[config.mk]
export PLATFORM = ihp-sg13g2
export DESIGN_NAME = retospect_lif_cell_flat
export DESIGN_NICKNAME = d
export VERILOG_FILES = /design/src/rtl/retospect_lif_cell_if.sv /design/src/rtl/retospect_lif_cell.sv /design/src/flat_wrapper.sv
export SDC_FILE = /design/constraint.sdc
export NUM_CORES = 1
export LEC_CHECK = 0
export BUFFER_PORTS_ARGS = -buffer_cell sg13g2_buf_2
export CAP_MARGIN = 40
export CELL_PAD_IN_SITES_DETAIL_PLACEMENT = 1
export CELL_PAD_IN_SITES_GLOBAL_PLACEMENT = 1
export CORE_ASPECT_RATIO = 0.9
export CORE_MARGIN = 17
export CORE_UTILIZATION = 44
export DETAILED_ROUTE_END_ITERATION = 10
export GPL_TIMING_DRIVEN = 0
export PLACE_DENSITY = 0.84
export SETUP_SLACK_MARGIN = 0.5
export SLEW_MARGIN = 20
export SYNTH_ARGS = -nofsm -noshare
export SYNTH_HDL_FRONTEND = slang
export SYNTH_SLANG_ARGS = --single-unit
[constraint.sdc]
create_clock -name clk -period 3.95 [get_ports clk]
set_clock_uncertainty 0.05 [all_clocks]
set_input_delay 0.79 -clock clk [delete_from_list [all_inputs] [get_ports clk]]
set_output_delay 0.79 -clock clk [all_outputs]
set_load 0.02 [all_outputs]
[src/rtl/retospect_lif_cell_if.sv]
// Bundles the scan-chain and neuron signal lines of one retospect_lif_cell.
// The master side drives config, clockbus and dendrites; the slave side is the cell.
interface retospect_lif_cell_if #(
    parameter int N_DEND = 4,
    parameter int P_BITS = 6,
    parameter int S_BITS = 3
);
    logic                   config_en;
    logic                   bs_in;
    logic                   bs_out;
    logic [2**S_BITS-1:0]   clockbus;
    logic [N_DEND-1:0]      dendrite;
    logic                   axon;
    logic [P_BITS-1:0]      v_out;

    modport master (
        output config_en, bs_in, clockbus, dendrite,
        input  bs_out, axon, v_out
    );

    modport slave (
        input  config_en, bs_in, clockbus, dendrite,
        output bs_out, axon, v_out
    );
endinterface

[src/rtl/retospect_lif_cell.sv]
// Leaky integrate-and-fire neuron with scan-chain configuration, selectable leak,
// refractory period and zero/subtract post-fire reset.
module retospect_lif_cell #(
    parameter int N_DEND = 4,
    parameter int W_BITS = 4,
    parameter int P_BITS = 6,
    parameter int S_BITS = 3,
    parameter int R_BITS = 3
) (
    input  logic                 clk,
    input  logic                 reset,
    input  logic                 reset_nn,
    retospect_lif_cell_if.slave  io
);
    localparam int CFG_LEN = N_DEND*W_BITS + P_BITS + S_BITS + R_BITS + 2;
    localparam int SUM_W   = P_BITS + W_BITS + $clog2(N_DEND) + 1;
    localparam int THR_LSB = N_DEND*W_BITS;
    localparam int SEL_LSB = THR_LSB + P_BITS;
    localparam int RL_LSB  = SEL_LSB + S_BITS;
    localparam int LM_BIT  = RL_LSB + R_BITS;
    localparam int FM_BIT  = LM_BIT + 1;

    logic [CFG_LEN-1:0]      cfg_q, cfg_d;
    logic [P_BITS-1:0]       v_q, v_d;
    logic [R_BITS-1:0]       refr_cnt_q, refr_cnt_d;
    logic                    axon_q, axon_d;

    logic [P_BITS-1:0]       thr;
    logic [S_BITS-1:0]       leak_sel;
    logic [R_BITS-1:0]       refr_len;
    logic                    leak_mode;
    logic                    fire_mode;

    logic [P_BITS-1:0]       v_l;
    logic [P_BITS-1:0]       v_n;
    logic signed [SUM_W-1:0] sum_s;
    logic signed [SUM_W-1:0] v_sum;
    logic                    fire;

    assign thr       = cfg_q[THR_LSB +: P_BITS];
    assign leak_sel  = cfg_q[SEL_LSB +: S_BITS];
    assign refr_len  = cfg_q[RL_LSB +: R_BITS];
    assign leak_mode = cfg_q[LM_BIT];
    assign fire_mode = cfg_q[FM_BIT];

    // Clamp the wide signed membrane sum into the unsigned potential range.
    function automatic logic [P_BITS-1:0] sat_pot(input logic signed [SUM_W-1:0] x);
        if (x[SUM_W-1])
            return '0;
        else if (|x[SUM_W-2:P_BITS])
            return '1;
        else
            return x[P_BITS-1:0];
    endfunction

    always_comb begin
        v_l = v_q;
        if (io.clockbus[leak_sel]) begin
            if (leak_mode)
                v_l = (v_q == '0) ? '0 : v_q - P_BITS'(1);
            else
                v_l = v_q >> 1;
        end

        // Every active dendrite contributes; weights are sign-extended first.
        sum_s = '0;
        for (int i = 0; i < N_DEND; i++) begin
            if (io.dendrite[i])
                sum_s = sum_s + $signed({{(SUM_W-W_BITS){cfg_q[i*W_BITS + W_BITS - 1]}},
                                         cfg_q[i*W_BITS +: W_BITS]});
        end
        v_sum = $signed({{(SUM_W-P_BITS){1'b0}}, v_l}) + sum_s;
        v_n   = sat_pot(v_sum);
        fire  = (thr != '0) && (v_n >= thr);
    end

    always_comb begin
        cfg_d      = cfg_q;
        v_d        = v_q;
        refr_cnt_d = refr_cnt_q;
        axon_d     = 1'b0;
        if (reset) begin
            cfg_d      = '0;
            v_d        = '0;
            refr_cnt_d = '0;
        end else if (reset_nn) begin
            v_d        = P_BITS'(1);
            refr_cnt_d = '0;
        end else if (io.config_en) begin
            cfg_d = {io.bs_in, cfg_q[CFG_LEN-1:1]};
        end else if (refr_cnt_q != '0) begin
            refr_cnt_d = refr_cnt_q - R_BITS'(1);
            v_d        = v_l;
        end else if (fire) begin
            axon_d     = 1'b1;
            refr_cnt_d = refr_len;
            v_d        = fire_mode ? (v_n - thr) : '0;
        end else begin
            v_d = v_n;
        end
    end

    always_ff @(posedge clk) begin
        cfg_q      <= cfg_d;
        v_q        <= v_d;
        refr_cnt_q <= refr_cnt_d;
        axon_q     <= axon_d;
    end

    assign io.bs_out = cfg_q[0];
    assign io.axon   = axon_q;
    assign io.v_out  = v_q;
endmodule

[src/flat_wrapper.sv]
// flat-port wrapper written by rule: the top's interface ports become plain ports
module retospect_lif_cell_flat 
#(
    parameter int N_DEND = 4,
    parameter int W_BITS = 4,
    parameter int P_BITS = 6,
    parameter int S_BITS = 3,
    parameter int R_BITS = 3
)
  (clk, reset, reset_nn, io_config_en, io_bs_in, io_clockbus, io_dendrite, io_bs_out, io_axon, io_v_out);
  retospect_lif_cell_if #(.N_DEND(N_DEND), .P_BITS(P_BITS), .S_BITS(S_BITS)) io_i ();
  input  logic clk;
  input  logic reset;
  input  logic reset_nn;
  input wire logic [$bits(io_i.config_en)-1:0] io_config_en;
  input wire logic [$bits(io_i.bs_in)-1:0] io_bs_in;
  input wire logic [$bits(io_i.clockbus)-1:0] io_clockbus;
  input wire logic [$bits(io_i.dendrite)-1:0] io_dendrite;
  output wire logic [$bits(io_i.bs_out)-1:0] io_bs_out;
  output wire logic [$bits(io_i.axon)-1:0] io_axon;
  output wire logic [$bits(io_i.v_out)-1:0] io_v_out;
  assign io_i.config_en = io_config_en;
  assign io_i.bs_in = io_bs_in;
  assign io_i.clockbus = io_clockbus;
  assign io_i.dendrite = io_dendrite;
  assign io_bs_out = io_i.bs_out;
  assign io_axon = io_i.axon;
  assign io_v_out = io_i.v_out;
  retospect_lif_cell #(.N_DEND(N_DEND), .W_BITS(W_BITS), .P_BITS(P_BITS), .S_BITS(S_BITS), .R_BITS(R_BITS)) u_core (.clk(clk), .reset(reset), .reset_nn(reset_nn), .io(io_i));
endmodule
# [Word-level counts from Yosys, hierarchy flattened]
# Index checks and enable logic that the tools add are counted.
[classes] addsub=7 magnitude_cmp=2 n_eq_ne=1 muxes=19 n_bitwise=2 reduce_logical=10
[ops] cell="$mux W13" count=4
[ops] cell="$mux W6" count=8
[ops] cell="$add A13 B4 Y13" count=3
[ops] cell="$add A7 B13 Y13" count=1
[ops] cell="$ge A6 B6 Y1" count=1
[ops] cell="$logic_not A6 Y1" count=1
[ops] cell="$mux W3" count=2
[ops] cell="$reduce_bool A6 Y1" count=1
[ops] cell="$reduce_or A6 Y1" count=1
[ops] cell="$sub A6 B1 Y6 const B" count=1
[ops] cell="$sub A6 B6 Y6" count=1
[ops] cell="$lt A3 B4 Y1 const B" count=1
[ops] cell="$mux W1" count=4
[ops] cell="$reduce_and A2 Y1" count=2
[ops] cell="$reduce_or A4 Y1" count=1
[ops] cell="$bmux W1 S3" count=1
[ops] cell="$reduce_bool A3 Y1" count=1
[ops] cell="$sub A3 B1 Y3 const B" count=1
[ops] cell="$ne A2 B2 Y1 const B" count=1
[ops] cell="$not A1 Y1" count=2
[ops] cell="$reduce_bool A2 Y1" count=1
[ops] cell="$reduce_or A2 Y1" count=1
[ops] cell="$logic_and A1 B1 Y1" count=1
[word_totals] ff_bits=40 inputBits=17

# [Depth between registers and ports, before layout]
# Gate-level depths: netlist of the first run.
[logic_depth] word_depth=17 depth_mapped=24

# [Worst setup path after synthesis of the first run]
# No wires, ideal clock.
[synth_timing] kind="input port to flip-flop" start="in io_dendrite[0]" end="reg u_core.v_q[3], in the netlist u_core.io.v_out[3]" setup_time_ps=138 arrival_time_ps=3609 required_ps=3762 path_slack_ps=153 stages=24 n_path_buf=7 path_cell_list="buf_4 -> and4_1 -> o21ai_1 -> and3_1 -> buf_2 -> or3_1 -> buf_1 -> a21o_1 -> a22oi_1 -> buf_1 -> a21oi_1 -> nor4_1 -> or2_2 -> xor2_1 -> nand3b_1 -> a21o_1 -> buf_2 -> a21o_1 -> buf_8 -> a221oi_1 -> or3_1 -> buf_4 -> mux2_1 -> a221oi_1"
[synth_between] elab_chain_len=15 word_cells_on_any_way=17 cone_classes="5 x add/sub; 1 x order compare; 9 x mux; 2 x reduce/logical"
[synth_rtl] item="start, declared" line="flat_wrapper.sv:18" rtl="input wire logic [$bits(io_i.dendrite)-1:0] io_dendrite;"
[synth_rtl] item="$mux W13 *" line="retospect_lif_cell.sv:68" rtl="if (io.dendrite[i])"
[synth_rtl] item="$add A13 B4 Y13" line="retospect_lif_cell.sv:69" rtl="sum_s = sum_s + $signed({{(SUM_W-W_BITS){cfg_q[i*W_BITS + W_BITS - 1]}},"
[synth_rtl] item="$mux W13 *" line="retospect_lif_cell.sv:68"
[synth_rtl] item="$add A13 B4 Y13" line="retospect_lif_cell.sv:69"
[synth_rtl] item="$mux W13 *" line="retospect_lif_cell.sv:68"
[synth_rtl] item="$add A13 B4 Y13" line="retospect_lif_cell.sv:69"
[synth_rtl] item="$mux W13 *" line="retospect_lif_cell.sv:68"
[synth_rtl] item="$add A7 B13 Y13 *" line="retospect_lif_cell.sv:72" rtl="v_sum = $signed({{(SUM_W-P_BITS){1'b0}}, v_l}) + sum_s;"
[synth_rtl] item="$reduce_or A6 Y1" line="retospect_lif_cell.sv:50" rtl="else if (|x[SUM_W-2:P_BITS])"
[synth_rtl] item="$mux W6" line="retospect_lif_cell.sv:50"
[synth_rtl] item="$mux W6 *" line="retospect_lif_cell.sv:48" rtl="if (x[SUM_W-1])"
[synth_rtl] item="$sub A6 B6 Y6 or $ge A6 B6 Y1 (tied branches)" line="retospect_lif_cell.sv:97, retospect_lif_cell.sv:74"
[synth_rtl] item="$mux W6 or $logic_and A1 B1 Y1 (tied branches)" line="retospect_lif_cell.sv:97, retospect_lif_cell.sv:74"
[synth_rtl] item="$mux W6 *" line="retospect_lif_cell.sv:94" rtl="end else if (fire) begin"
[synth_rtl] item="$mux W6 *" line="retospect_lif_cell.sv:91" rtl="end else if (refr_cnt_q != '0) begin"
[synth_rtl] item="end signal, assigned" line="retospect_lif_cell.sv:105" rtl="v_q <= v_d;"
[synth_rtl] item="end, declared" line="retospect_lif_cell.sv:24" rtl="logic [P_BITS-1:0] v_q, v_d;"
# Every way passes the cells marked *; elsewhere a longest branch is shown, timed or not.
# A chain may end at the register's enable or synchronous reset.

# [Final worst setup path of the first run]
[layout_timing] start="in io_dendrite[1]" end="reg u_core.v_q[4], in the netlist u_core.io.v_out[4]"
[layout_between] elab_chain_len=13 word_cells_on_any_way=15 cone_classes="4 x add/sub; 1 x order compare; 8 x mux; 2 x reduce/logical"
[layout_rtl] item="$mux W13 *" line="retospect_lif_cell.sv:68"
[layout_rtl] item="$add A13 B4 Y13" line="retospect_lif_cell.sv:69"
[layout_rtl] item="$mux W13 *" line="retospect_lif_cell.sv:68"
[layout_rtl] item="$add A13 B4 Y13" line="retospect_lif_cell.sv:69"
[layout_rtl] item="$mux W13 *" line="retospect_lif_cell.sv:68"
[layout_rtl] item="$add A7 B13 Y13 *" line="retospect_lif_cell.sv:72"
[layout_rtl] item="$reduce_or A6 Y1" line="retospect_lif_cell.sv:50"
[layout_rtl] item="$mux W6" line="retospect_lif_cell.sv:50"
[layout_rtl] item="$mux W6 *" line="retospect_lif_cell.sv:48"
[layout_rtl] item="$sub A6 B6 Y6 or $ge A6 B6 Y1 (tied branches)" line="retospect_lif_cell.sv:97, retospect_lif_cell.sv:74"
[layout_rtl] item="$mux W6 or $logic_and A1 B1 Y1 (tied branches)" line="retospect_lif_cell.sv:97, retospect_lif_cell.sv:74"
[layout_rtl] item="$mux W6 *" line="retospect_lif_cell.sv:94"
[layout_rtl] item="$mux W6 *" line="retospect_lif_cell.sv:91"
# Marked as above.

==> flow_metrics.py, run 1 <==
metrics = {
    "power": {
        "power.density_nw_per_um2": 86.4,
        "power_leakage_nw": 402,
        "ir_drop_v": 0.00136,
        "power_mw": 0.819,
    },
    "outcome": {
        "violations": "negative setup slack",
        "status": "finished with violations",
    },
    "placed_design": {
        "dp.cells": 707,
        "dpl_cell_area_um2": 8290,
        "port_buffers": 20,
        "place_congestion": 0.462,
        "dp_hpwl_um": 14800,
        "post-place-ws_ns": -0.815,
    },
    "logic_synthesis": {
        "yosys_warnings": 1,
        "yosys_most_used_dff": "dfrbpq_1",
        "synthDistinctLibCells": 37,
        "synth_seq_area_share_pct": 26.0,
        "synthCells": 619,
        "netlist_top_cells_count": "nand2_1 (101), a21oi_1 (74), o21ai_1 (45)",
        "yosys-top-cells-area": "dfrbpq_1 (26%), nand2_1 (9.7%), a21oi_1 (8.9%), o21ai_1 (5.4%), buf_1 (4.0%)",
        "avgSynthCellArea_um2": 12.2,
        "synth_top_area_share_pct": 26.0,
        "netlist_area_um2": 7550,
        "synth_largest_area_cell": "dfrbpq_1",
        "synth-seq-cells": 40,
        "yosysMostFrequentCell": "nand2_1",
    },
    "worst_setup_path": {
        "crit_family": "compound AO/OA/AOI/OAI gates",
        "cp-end-kind": "flop",
        "slowest_stage": "a221oi_1",
        "path_buf_inv": 12,
        "cp.required_ns": 4.01,
        "start_kind": "input pin",
        "worst_path_largest_cell_delay_ns": 0.27,
        "worstPathMaxFanout": 8,
        "crit_path_frequent_cell": "a221oi_1",
        "criticalPathCategory": "in -> reg",
        "critPathArrivalTime_ns": 4.31,
    },
    "routing": {
        "drt-total-wl_um": 22100,
        "first_iter_violations": 422,
        "vias_per_cell": 6.75,
        "drc": 0,
        "postRouteAntennaNets": 0,
        "vias": 5397,
        "drt-wirelength-per-cell_um": 27.6,
        "dr.pass1.iters": 4,
    },
    "global_route": {
        "grt_max_degree": 9,
        "grt_util_all_layers_pct": 9.95,
        "busiest_layer": "Metal2",
        "grt_util_metal2_pct": 26.5,
        "grt_overflow": 0,
        "antenna_found_initial": 0,
        "grt_pass1_vias": 5030,
        "metal4_usage_pct": 0,
        "grt_pass1_wl_um": 32000,
        "use_metal3_pct": 14.7,
    },
    "floorplanning": {
        "die_w_um": 172,
        "io_pins": 25,
        "taps": 0,
        "dieArea_um2": 27200,
        "fp-row-count": 32,
        "coreArea_um2": 16700,
        "initial_utilization_pct": 45.3,
        "die_height_um": 158,
    },
    "timing": {
        "rsz0062_at_grt": "yes",
        "slew_headroom_pct": 85.3,
        "slew_violations": 0,
        "fanout_violations": 0,
        "setup_violations": 10,
        "tns_ns": -2.35,
        "hold_violations": 0,
        "setup_ws_ns": -0.302,
        "fin_crit_ns": 4.25,
        "timing.hold.ws_ns": 0.269,
        "timing.final.crit_share_pct": 108,
        "tightest_slew_ns": 0.369,
        "clock.fmax_mhz": 235,
    },
    "finish": {
        "drive_gt1_share_pct": 12.6,
        "final_nets": 819,
        "layout.cells.non_filler": 800,
        "area_delta_synth_final_pct": 25.4,
        "diodes": 0,
        "post-route-cell-area_um2": 9470,
        "fin_util_pct": 56.8,
    },
    "clock_tree": {
        "cts.sinks": 40,
        "cts_hold_buf": 0,
        "path_clk_slew_ns": 0.05,
        "cts_buffers": 9,
        "cts_max_path_buffers": 2,
        "tritoncts": "done",
        "h-tree-depth": 3,
        "worstSkewPairLatency_ns": 0.23,
        "root_buffer": "buf_4",
    },
    "min_path": {
        "min_path_type": "reg -> reg",
    },
    "run": {
        "cap_violations": 0,
    },
}
==> layer usage <==
layer   routed length (µm)  vias up
Metal1                   -     2538
Metal2               12000     2622
Metal3                8540      235
Metal4                1550        2
Metal5                  22        -
==> final timing paths <==
check                  endpoint  depth (start not counted)  slack (ns)              from
max          u_core.io.v_out[4]                         29       -0.30    io_dendrite[1]
min            u_core.cfg_q[26]                          2        0.27  u_core.cfg_q[27]
max reg2reg  u_core.io.v_out[4]                         27       -0.17   u_core.cfg_q[1]
min reg2reg    u_core.cfg_q[26]                          2        0.27  u_core.cfg_q[27]
==> cells by family after synthesis <==
| kind of cell | share of synthesized area [%] |
|---|---|
| AND/OR/NAND/NOR | 34.1 |
| AO/OA/AOI/OAI | 22.8 |
| buffers and inverters | 9.40 |
| flip-flops | 26.0 |
| XOR/XNOR | 3.46 |
| multiplexers | 4.13 |
| other | 0.0961 |
==> layout make-up <==
cell class	instances	area, µm²
Fill cell	1269	7190
Multi-Input combinational cell	489	5020
Sequential cell	40	1960
Timing Repair Buffer	133	1270
Buffer	57	624
Tie cell	40	290
Inverter	32	180
Clock buffer	9	131
==> state kept, by name, summed over array words and instances, names as in the netlist <==
signal and flops:
u_core.cfg_q 30, u_core.io.axon 1, u_core.io.v_out 6, u_core.refr_cnt_q 3
==> worst min-delay path, cell delays in order, from the launching register on <==
cell and delay (ns):
dfrbpq_1 0.19, nand2_1 0.04, a21oi_1 0.05
==> cell usage in the layout (no fill, tap or decap), types with 15 or more instances in the layout <==
cell type,instances
buf_1,131
nand2_1,97
a21oi_1,64
o21ai_1,45
dfrbpq_1,40
tiehi,40
buf_2,37
inv_1,31
nand3_1,29
nor2_1,28
a21o_1,21
nand4_1,20
a22oi_1,16
and2_1,15
nor3_1,15
xnor2_1,15
==> where the power goes <==
group	internal, mW	switching [mW]
clock	0.0839	0.105
sequential	0.548	0.00129
combinational	0.0296	0.0506
==> what timing repair did <==
action	4_1_cts	5_1_grt
pin swaps	28	43
setup endpoints to repair	10	10
gates resized for setup	30	31
setup buffers	43	41
(Power assumes the default switching activity.)
==> run 2: changes to the inputs <==
--- a/config.mk
+++ b/config.mk
@@ -11,10 +11,10 @@
 export CELL_PAD_IN_SITES_GLOBAL_PLACEMENT = 1
 export CORE_ASPECT_RATIO = 0.9
 export CORE_MARGIN = 17
-export CORE_UTILIZATION = 44
+export CORE_UTILIZATION = 45
 export DETAILED_ROUTE_END_ITERATION = 10
 export GPL_TIMING_DRIVEN = 0
-export PLACE_DENSITY = 0.84
+export PLACE_DENSITY = 0.83
 export SETUP_SLACK_MARGIN = 0.5
 export SLEW_MARGIN = 20
 export SYNTH_ARGS = -nofsm -noshare
==> constraint.sdc (replaced) <==
create_clock -name clk -period 4.05 [get_ports clk]
set_clock_uncertainty 0.05 [all_clocks]
set_input_delay 0.81 -clock clk [delete_from_list [all_inputs] [get_ports clk]]
set_output_delay 0.81 -clock clk [all_outputs]
set_load 0.1 [all_outputs]
==> run 2 against run 1 <==
The run still ends with negative setup slack unresolved. Critical path depth decreased by 3. Register-to-register slack improved by 0.19 ns. Worst hold slack got worse by 0.0020 ns. Critical path type unchanged. Largest cell class unchanged.
==> flow_metrics.py, run 2 (synthesized netlist as in run 1, its figures left out) <==
metrics = {
    "placed_design": {
        "port_buffers": 20,
        "dpl_cell_area_um2": 8290,
        "place_congestion": 0.470,
        "post-place-ws_ns": -0.789,
        "dp_hpwl_um": 15000,
    },
    "global_route": {
        "grt_pass1_wl_um": 32400,
        "grt_overflow": 0,
        "grt_max_degree": 9,
        "grt_pass1_vias": 5016,
        "grt_util_all_layers_pct": 10.3,
        "antenna_found_initial": 0,
    },
    "finish": {
        "final_nets": 814,
        "drive_gt1_share_pct": 12.1,
        "fillers": 1275,
        "largest_reg_flops": 30,
        "regMostFlops": "u_core.cfg_q",
        "diodes": 0,
        "area_delta_synth_final_pct": 23.4,
        "final_common_cell": "buf_1",
        "post-route-cell-area_um2": 9320,
        "final_cell_mix": "buf_1 (125), nand2_1 (97), a21oi_1 (69)",
    },
    "clock_tree": {
        "cts_buffers": 9,
        "cts_max_path_buffers": 2,
        "path_clk_slew_ns": 0.05,
        "worstSkewPairLatency_ns": 0.24,
        "tritoncts": "done",
        "cts_hold_buf": 0,
        "h-tree-depth": 3,
        "root_buffer": "buf_4",
        "cts.sinks": 40,
    },
    "outcome": {
        "violations": "negative setup slack",
        "status": "finished with violations",
    },
    "timing": {
        "tightest_slew_ns": 0.427,
        "hold_violations": 0,
        "timing.final.crit_share_pct": 103,
        "fin_crit_ns": 4.16,
        "clock.fmax_mhz": 240,
        "setup_violations": 10,
        "setup_ws_ns": -0.109,
        "slew_violations": 0,
        "fanout_violations": 0,
        "slew_headroom_pct": 83.0,
        "rsz0062_at_grt": "yes",
    },
    "floorplanning": {
        "initial_utilization_pct": 46.0,
        "fp-row-count": 32,
        "die_w_um": 171,
        "taps": 0,
        "die_height_um": 157,
        "io_pins": 25,
        "dieArea_um2": 26800,
        "coreArea_um2": 16400,
    },
    "worst_setup_path": {
        "crit_family": "compound AO/OA/AOI/OAI gates",
        "start_kind": "input pin",
        "slowest_stage": "a221oi_1",
        "cp-end-kind": "flop",
        "crit_path_frequent_cell": "a221oi_1",
        "path_buf_inv": 10,
        "criticalPathCategory": "in -> reg",
        "worst_path_largest_cell_delay_ns": 0.24,
        "cp.required_ns": 4.10,
        "worstPathMaxFanout": 8,
        "critPathArrivalTime_ns": 4.21,
    },
    "power": {
        "switching_share_pct": 19.3,
        "power_leakage_nw": 393,
        "ir_drop_v": 0.00341,
        "power.density_nw_per_um2": 85.9,
        "p_int_mw": 0.646,
        "pwr-share-clk_pct": 22.9,
        "p_sw_mw": 0.155,
        "pwr-share-comb_pct": 10.2,
        "pwr-share-seq_pct": 66.9,
    },
    "min_path": {
        "min_path_type": "reg -> reg",
    },
    "routing": {
        "postRouteAntennaNets": 0,
        "drc": 0,
        "vias": 5107,
        "drt-total-wl_um": 20600,
        "drt-wirelength-per-cell_um": 25.9,
        "dr.pass1.iters": 4,
        "first_iter_violations": 307,
        "vias_per_cell": 6.42,
    },
    "run": {
        "cap_violations": 0,
    },
}
run 2: cell types whose count changed in the layout (fill, tap and decap cells not counted), moves of 4 or more:
cell,delta
a21oi_2,-5
buf_2,+4
a21oi_1,+5
buf_1,-6
run 2: power by group through the flow:
stage	registers [mW]	logic (mW)	clock network (mW)
floorplan	0.548	0.0419	0
global placement	0.543	0.0634	0
detailed placement	0.543	0.0706	0
CTS	0.536	0.0776	0.185
global route	0.535	0.0896	0.203
finish	0.536	0.0815	0.183
run 2: timing repair:
action	CTS	global route
gates resized for setup	40	9
setup buffers	63	16
pin swaps	38	25
endpoints found under the setup margin	10	10
run 2: stage by stage:
step	total power, mW	hold WS [ns]	util, %	cells	TNS (ns)
floorplan	0.590	0.233	-	658	0
global placement	0.606	0.252	49.1	678	-1.02
detailed placement	0.614	0.254	50.4	707	-6.37
CTS	0.798	0.270	55.8	779	0
global route	0.828	0.288	56.7	795	-2.60
finish	0.801	0.267	56.7	795	-0.511
run 2: final timing paths:
kind | from | endpoint | slack [ns] | cells past startpoint
worst max-delay path | io_dendrite[0] | u_core.io.v_out[3] | -0.11 | 26
worst min-delay path | u_core.cfg_q[27] | u_core.cfg_q[26] | 0.27 | 2
worst max register to register | u_core.cfg_q[5] | u_core.io.v_out[3] | 0.02 | 26
worst min register to register | u_core.cfg_q[27] | u_core.cfg_q[26] | 0.27 | 2
run 2: cell type report:
type	count	area [µm²]	area share, %
multi-input cells	489	4980	53.5
flip-flops and latches	40	1960	21.0
repair buffers	128	1130	12.1
plain buffers	57	651	6.99
tie cells	40	290	3.12
inverters	32	176	1.89
clock buffers	9	131	1.40
run 2: metal layers:
metal | track usage [%] | wire length, µm | vias up
Metal1 | - | - | 2534
Metal2 | 28.7 | 11600 | 2396
Metal3 | 13.8 | 7940 | 174
Metal4 | 0.430 | 1010 | 3
Metal5 | 0 | 37 | -
run 2: tightest hold or removal path: stages, from the launching register on:
cell,delay [ns]
dfrbpq_1,0.19
nand2_1,0.04
a21oi_1,0.05
==> run 3: changes to the inputs <==
--- a/config.mk
+++ b/config.mk
@@ -11,10 +11,11 @@
 export CELL_PAD_IN_SITES_GLOBAL_PLACEMENT = 1
 export CORE_ASPECT_RATIO = 0.9
 export CORE_MARGIN = 17
-export CORE_UTILIZATION = 45
+export CORE_UTILIZATION = 48
 export DETAILED_ROUTE_END_ITERATION = 10
 export GPL_TIMING_DRIVEN = 0
-export PLACE_DENSITY = 0.83
+export PLACE_DENSITY = 0.87
+export REMOVE_ABC_BUFFERS = 1
 export SETUP_SLACK_MARGIN = 0.5
 export SLEW_MARGIN = 20
 export SYNTH_ARGS = -nofsm -noshare
==> run 3 against run 2 <==
The run still ends with negative setup slack unresolved. Wire length grew 19%. Flip-flop and latch count did not move. Clock power grew 4%. Critical path depth decreased by 1.
==> flow_metrics.py, run 3 (synthesized netlist as in run 1, its figures left out) <==
metrics = {
    "finish": {
        "final_cell_mix": "buf_1 (100), nand2_1 (97), a21oi_1 (70)",
        "fin_util_pct": 60.0,
        "final_nets": 784,
        "regMostFlops": "u_core.cfg_q",
        "largest_reg_flops": 30,
        "final_common_cell": "buf_1",
        "area_delta_synth_final_pct": 18.6,
        "diodes": 0,
        "drive_gt1_share_pct": 11.8,
    },
    "clock_tree": {
        "cts_buffers": 9,
        "root_buffer": "buf_4",
        "path_clk_slew_ns": 0.05,
        "cts_max_path_buffers": 2,
        "worstSkewPairLatency_ns": 0.25,
        "cts.sinks": 40,
        "tritoncts": "done",
        "h-tree-depth": 3,
    },
    "worst_setup_path": {
        "criticalPathCategory": "in -> reg",
        "r2r-end": "u_core.io.v_out[1]",
        "critPathArrivalTime_ns": 4.22,
        "crit_path_frequent_cell": "buf_1",
        "cp-end-kind": "flop",
        "slowest_stage": "nand3_1",
        "cp.required_ns": 4.11,
        "rrSetupSlack_ns": 0.07,
        "r2r-start": "u_core.cfg_q[1]",
        "start_kind": "input pin",
        "worstSetupEndpoint": "u_core.io.v_out[1]",
        "critPathLaunch": "io_dendrite[1]",
        "worst_path_largest_cell_delay_ns": 0.23,
        "r2r_cells": 22,
        "worstPathMaxFanout": 7,
    },
    "floorplanning": {
        "io_pins": 25,
        "taps": 0,
        "initial_utilization_pct": 50.6,
        "die_height_um": 153,
        "die_w_um": 166,
        "dieArea_um2": 25400,
        "fp-row-count": 30,
        "coreArea_um2": 14900,
    },
    "global_route": {
        "grt_max_degree": 9,
        "use_metal3_pct": 15.0,
        "grt_pass1_wl_um": 34300,
        "antenna_found_initial": 0,
        "grt_util_metal2_pct": 32.1,
        "grt_pass1_vias": 4993,
        "grt_util_all_layers_pct": 11.4,
        "metal4_usage_pct": 0.699,
        "busiest_layer": "Metal2",
        "grt_overflow": 0,
    },
    "timing": {
        "timing.final.crit_share_pct": 103,
        "setup_ws_ns": -0.115,
        "clock.fmax_mhz": 240,
        "slew_headroom_pct": 81.3,
        "slew_violations": 0,
        "fanout_violations": 0,
        "fin_crit_ns": 4.16,
        "tightest_slew_ns": 0.469,
        "tns_ns": -0.390,
        "rsz0062_at_grt": "yes",
        "setup_violations": 8,
        "hold_violations": 0,
        "timing.hold.ws_ns": 0.280,
    },
    "routing": {
        "drt-total-wl_um": 24500,
        "first_iter_violations": 710,
        "postRouteAntennaNets": 0,
        "vias": 5616,
        "dr.pass1.iters": 4,
        "drc": 0,
        "dr_wl_metal4_um": 3020,
        "dr_wl_metal3_um": 9340,
        "vias_per_cell": 7.34,
        "drt-wirelength-per-cell_um": 32.1,
        "metal2_length_um": 12100,
    },
    "outcome": {
        "violations": "negative setup slack",
        "status": "finished with violations",
    },
    "run": {
        "cap_violations": 0,
    },
    "power": {
        "power_mw": 0.808,
        "ir_drop_v": 0.00167,
        "power.density_nw_per_um2": 90.3,
        "power_leakage_nw": 321,
    },
    "min_path": {
        "min_path_type": "reg -> reg",
        "hold_depth": 2,
    },
    "placed_design": {
        "place_congestion": 0.537,
        "port_buffers": 24,
        "dp_hpwl_um": 14400,
    },
}
run 3: through the flow:
step / std cells / worst slack [ns] / area, µm²
6_report: 765 / -0.115 / 8950
2_1_floorplan: 601 / 0.178 / 7300
3_3_place_gp: 625 / -0.460 / 7520
3_5_place_dp: 667 / -0.702 / 7820
5_1_grt: 765 / -0.261 / 8950
4_1_cts: 738 / 0.323 / 8670
run 3: worst max-delay path: cells and delay by family:
kind | cells | cell delay [ns]
and+or+nand+nor | 7 | 1.29
xor gates and xnor gates | 1 | 0.10
buffers and inverters | 8 | 0.78
AOI/OAI and AO/OA | 9 | 1.24
run 3: cell type report:
cell class                      count  area (µm²)
Fill cell                        1123        5960
Multi-Input combinational cell    489        4960
Sequential cell                    40        1960
Timing Repair Buffer              155        1440
Tie cell                           40         290
Inverter                           32         176
Clock buffer                        9         131
run 3: worst min-delay path by stage:
stage                         start                    to  slack [ns]
5_1_grt        u_core.refr_cnt_q[1]  u_core.refr_cnt_q[1]        0.30
2_1_floorplan      u_core.cfg_q[27]      u_core.cfg_q[26]        0.23
4_1_cts        u_core.refr_cnt_q[1]  u_core.refr_cnt_q[1]        0.27
6_report       u_core.refr_cnt_q[1]  u_core.refr_cnt_q[1]        0.28
3_3_place_gp       u_core.cfg_q[27]      u_core.cfg_q[26]        0.25
3_5_place_dp   u_core.refr_cnt_q[1]  u_core.refr_cnt_q[1]        0.26
run 3: where the power goes:
group | internal [mW] | switching [mW] | total, mW
Sequential | 0.534 | 0.00293 | 0.537
Clock | 0.0819 | 0.108 | 0.190
Combinational | 0.0269 | 0.0539 | 0.0810
run 3: per-layer routing:
metal,up-vias,part of all wire (%)
Metal4,7,12
Metal1,2466,-
Metal3,468,38
Metal5,-,0.16
Metal2,2675,49
run 3: repair_timing:
action	in CTS	in global routing
pin swaps	38	32
setup buffers	62	27
endpoints found under the setup margin	10	10
hold buffers	0	0
resized for setup	32	17
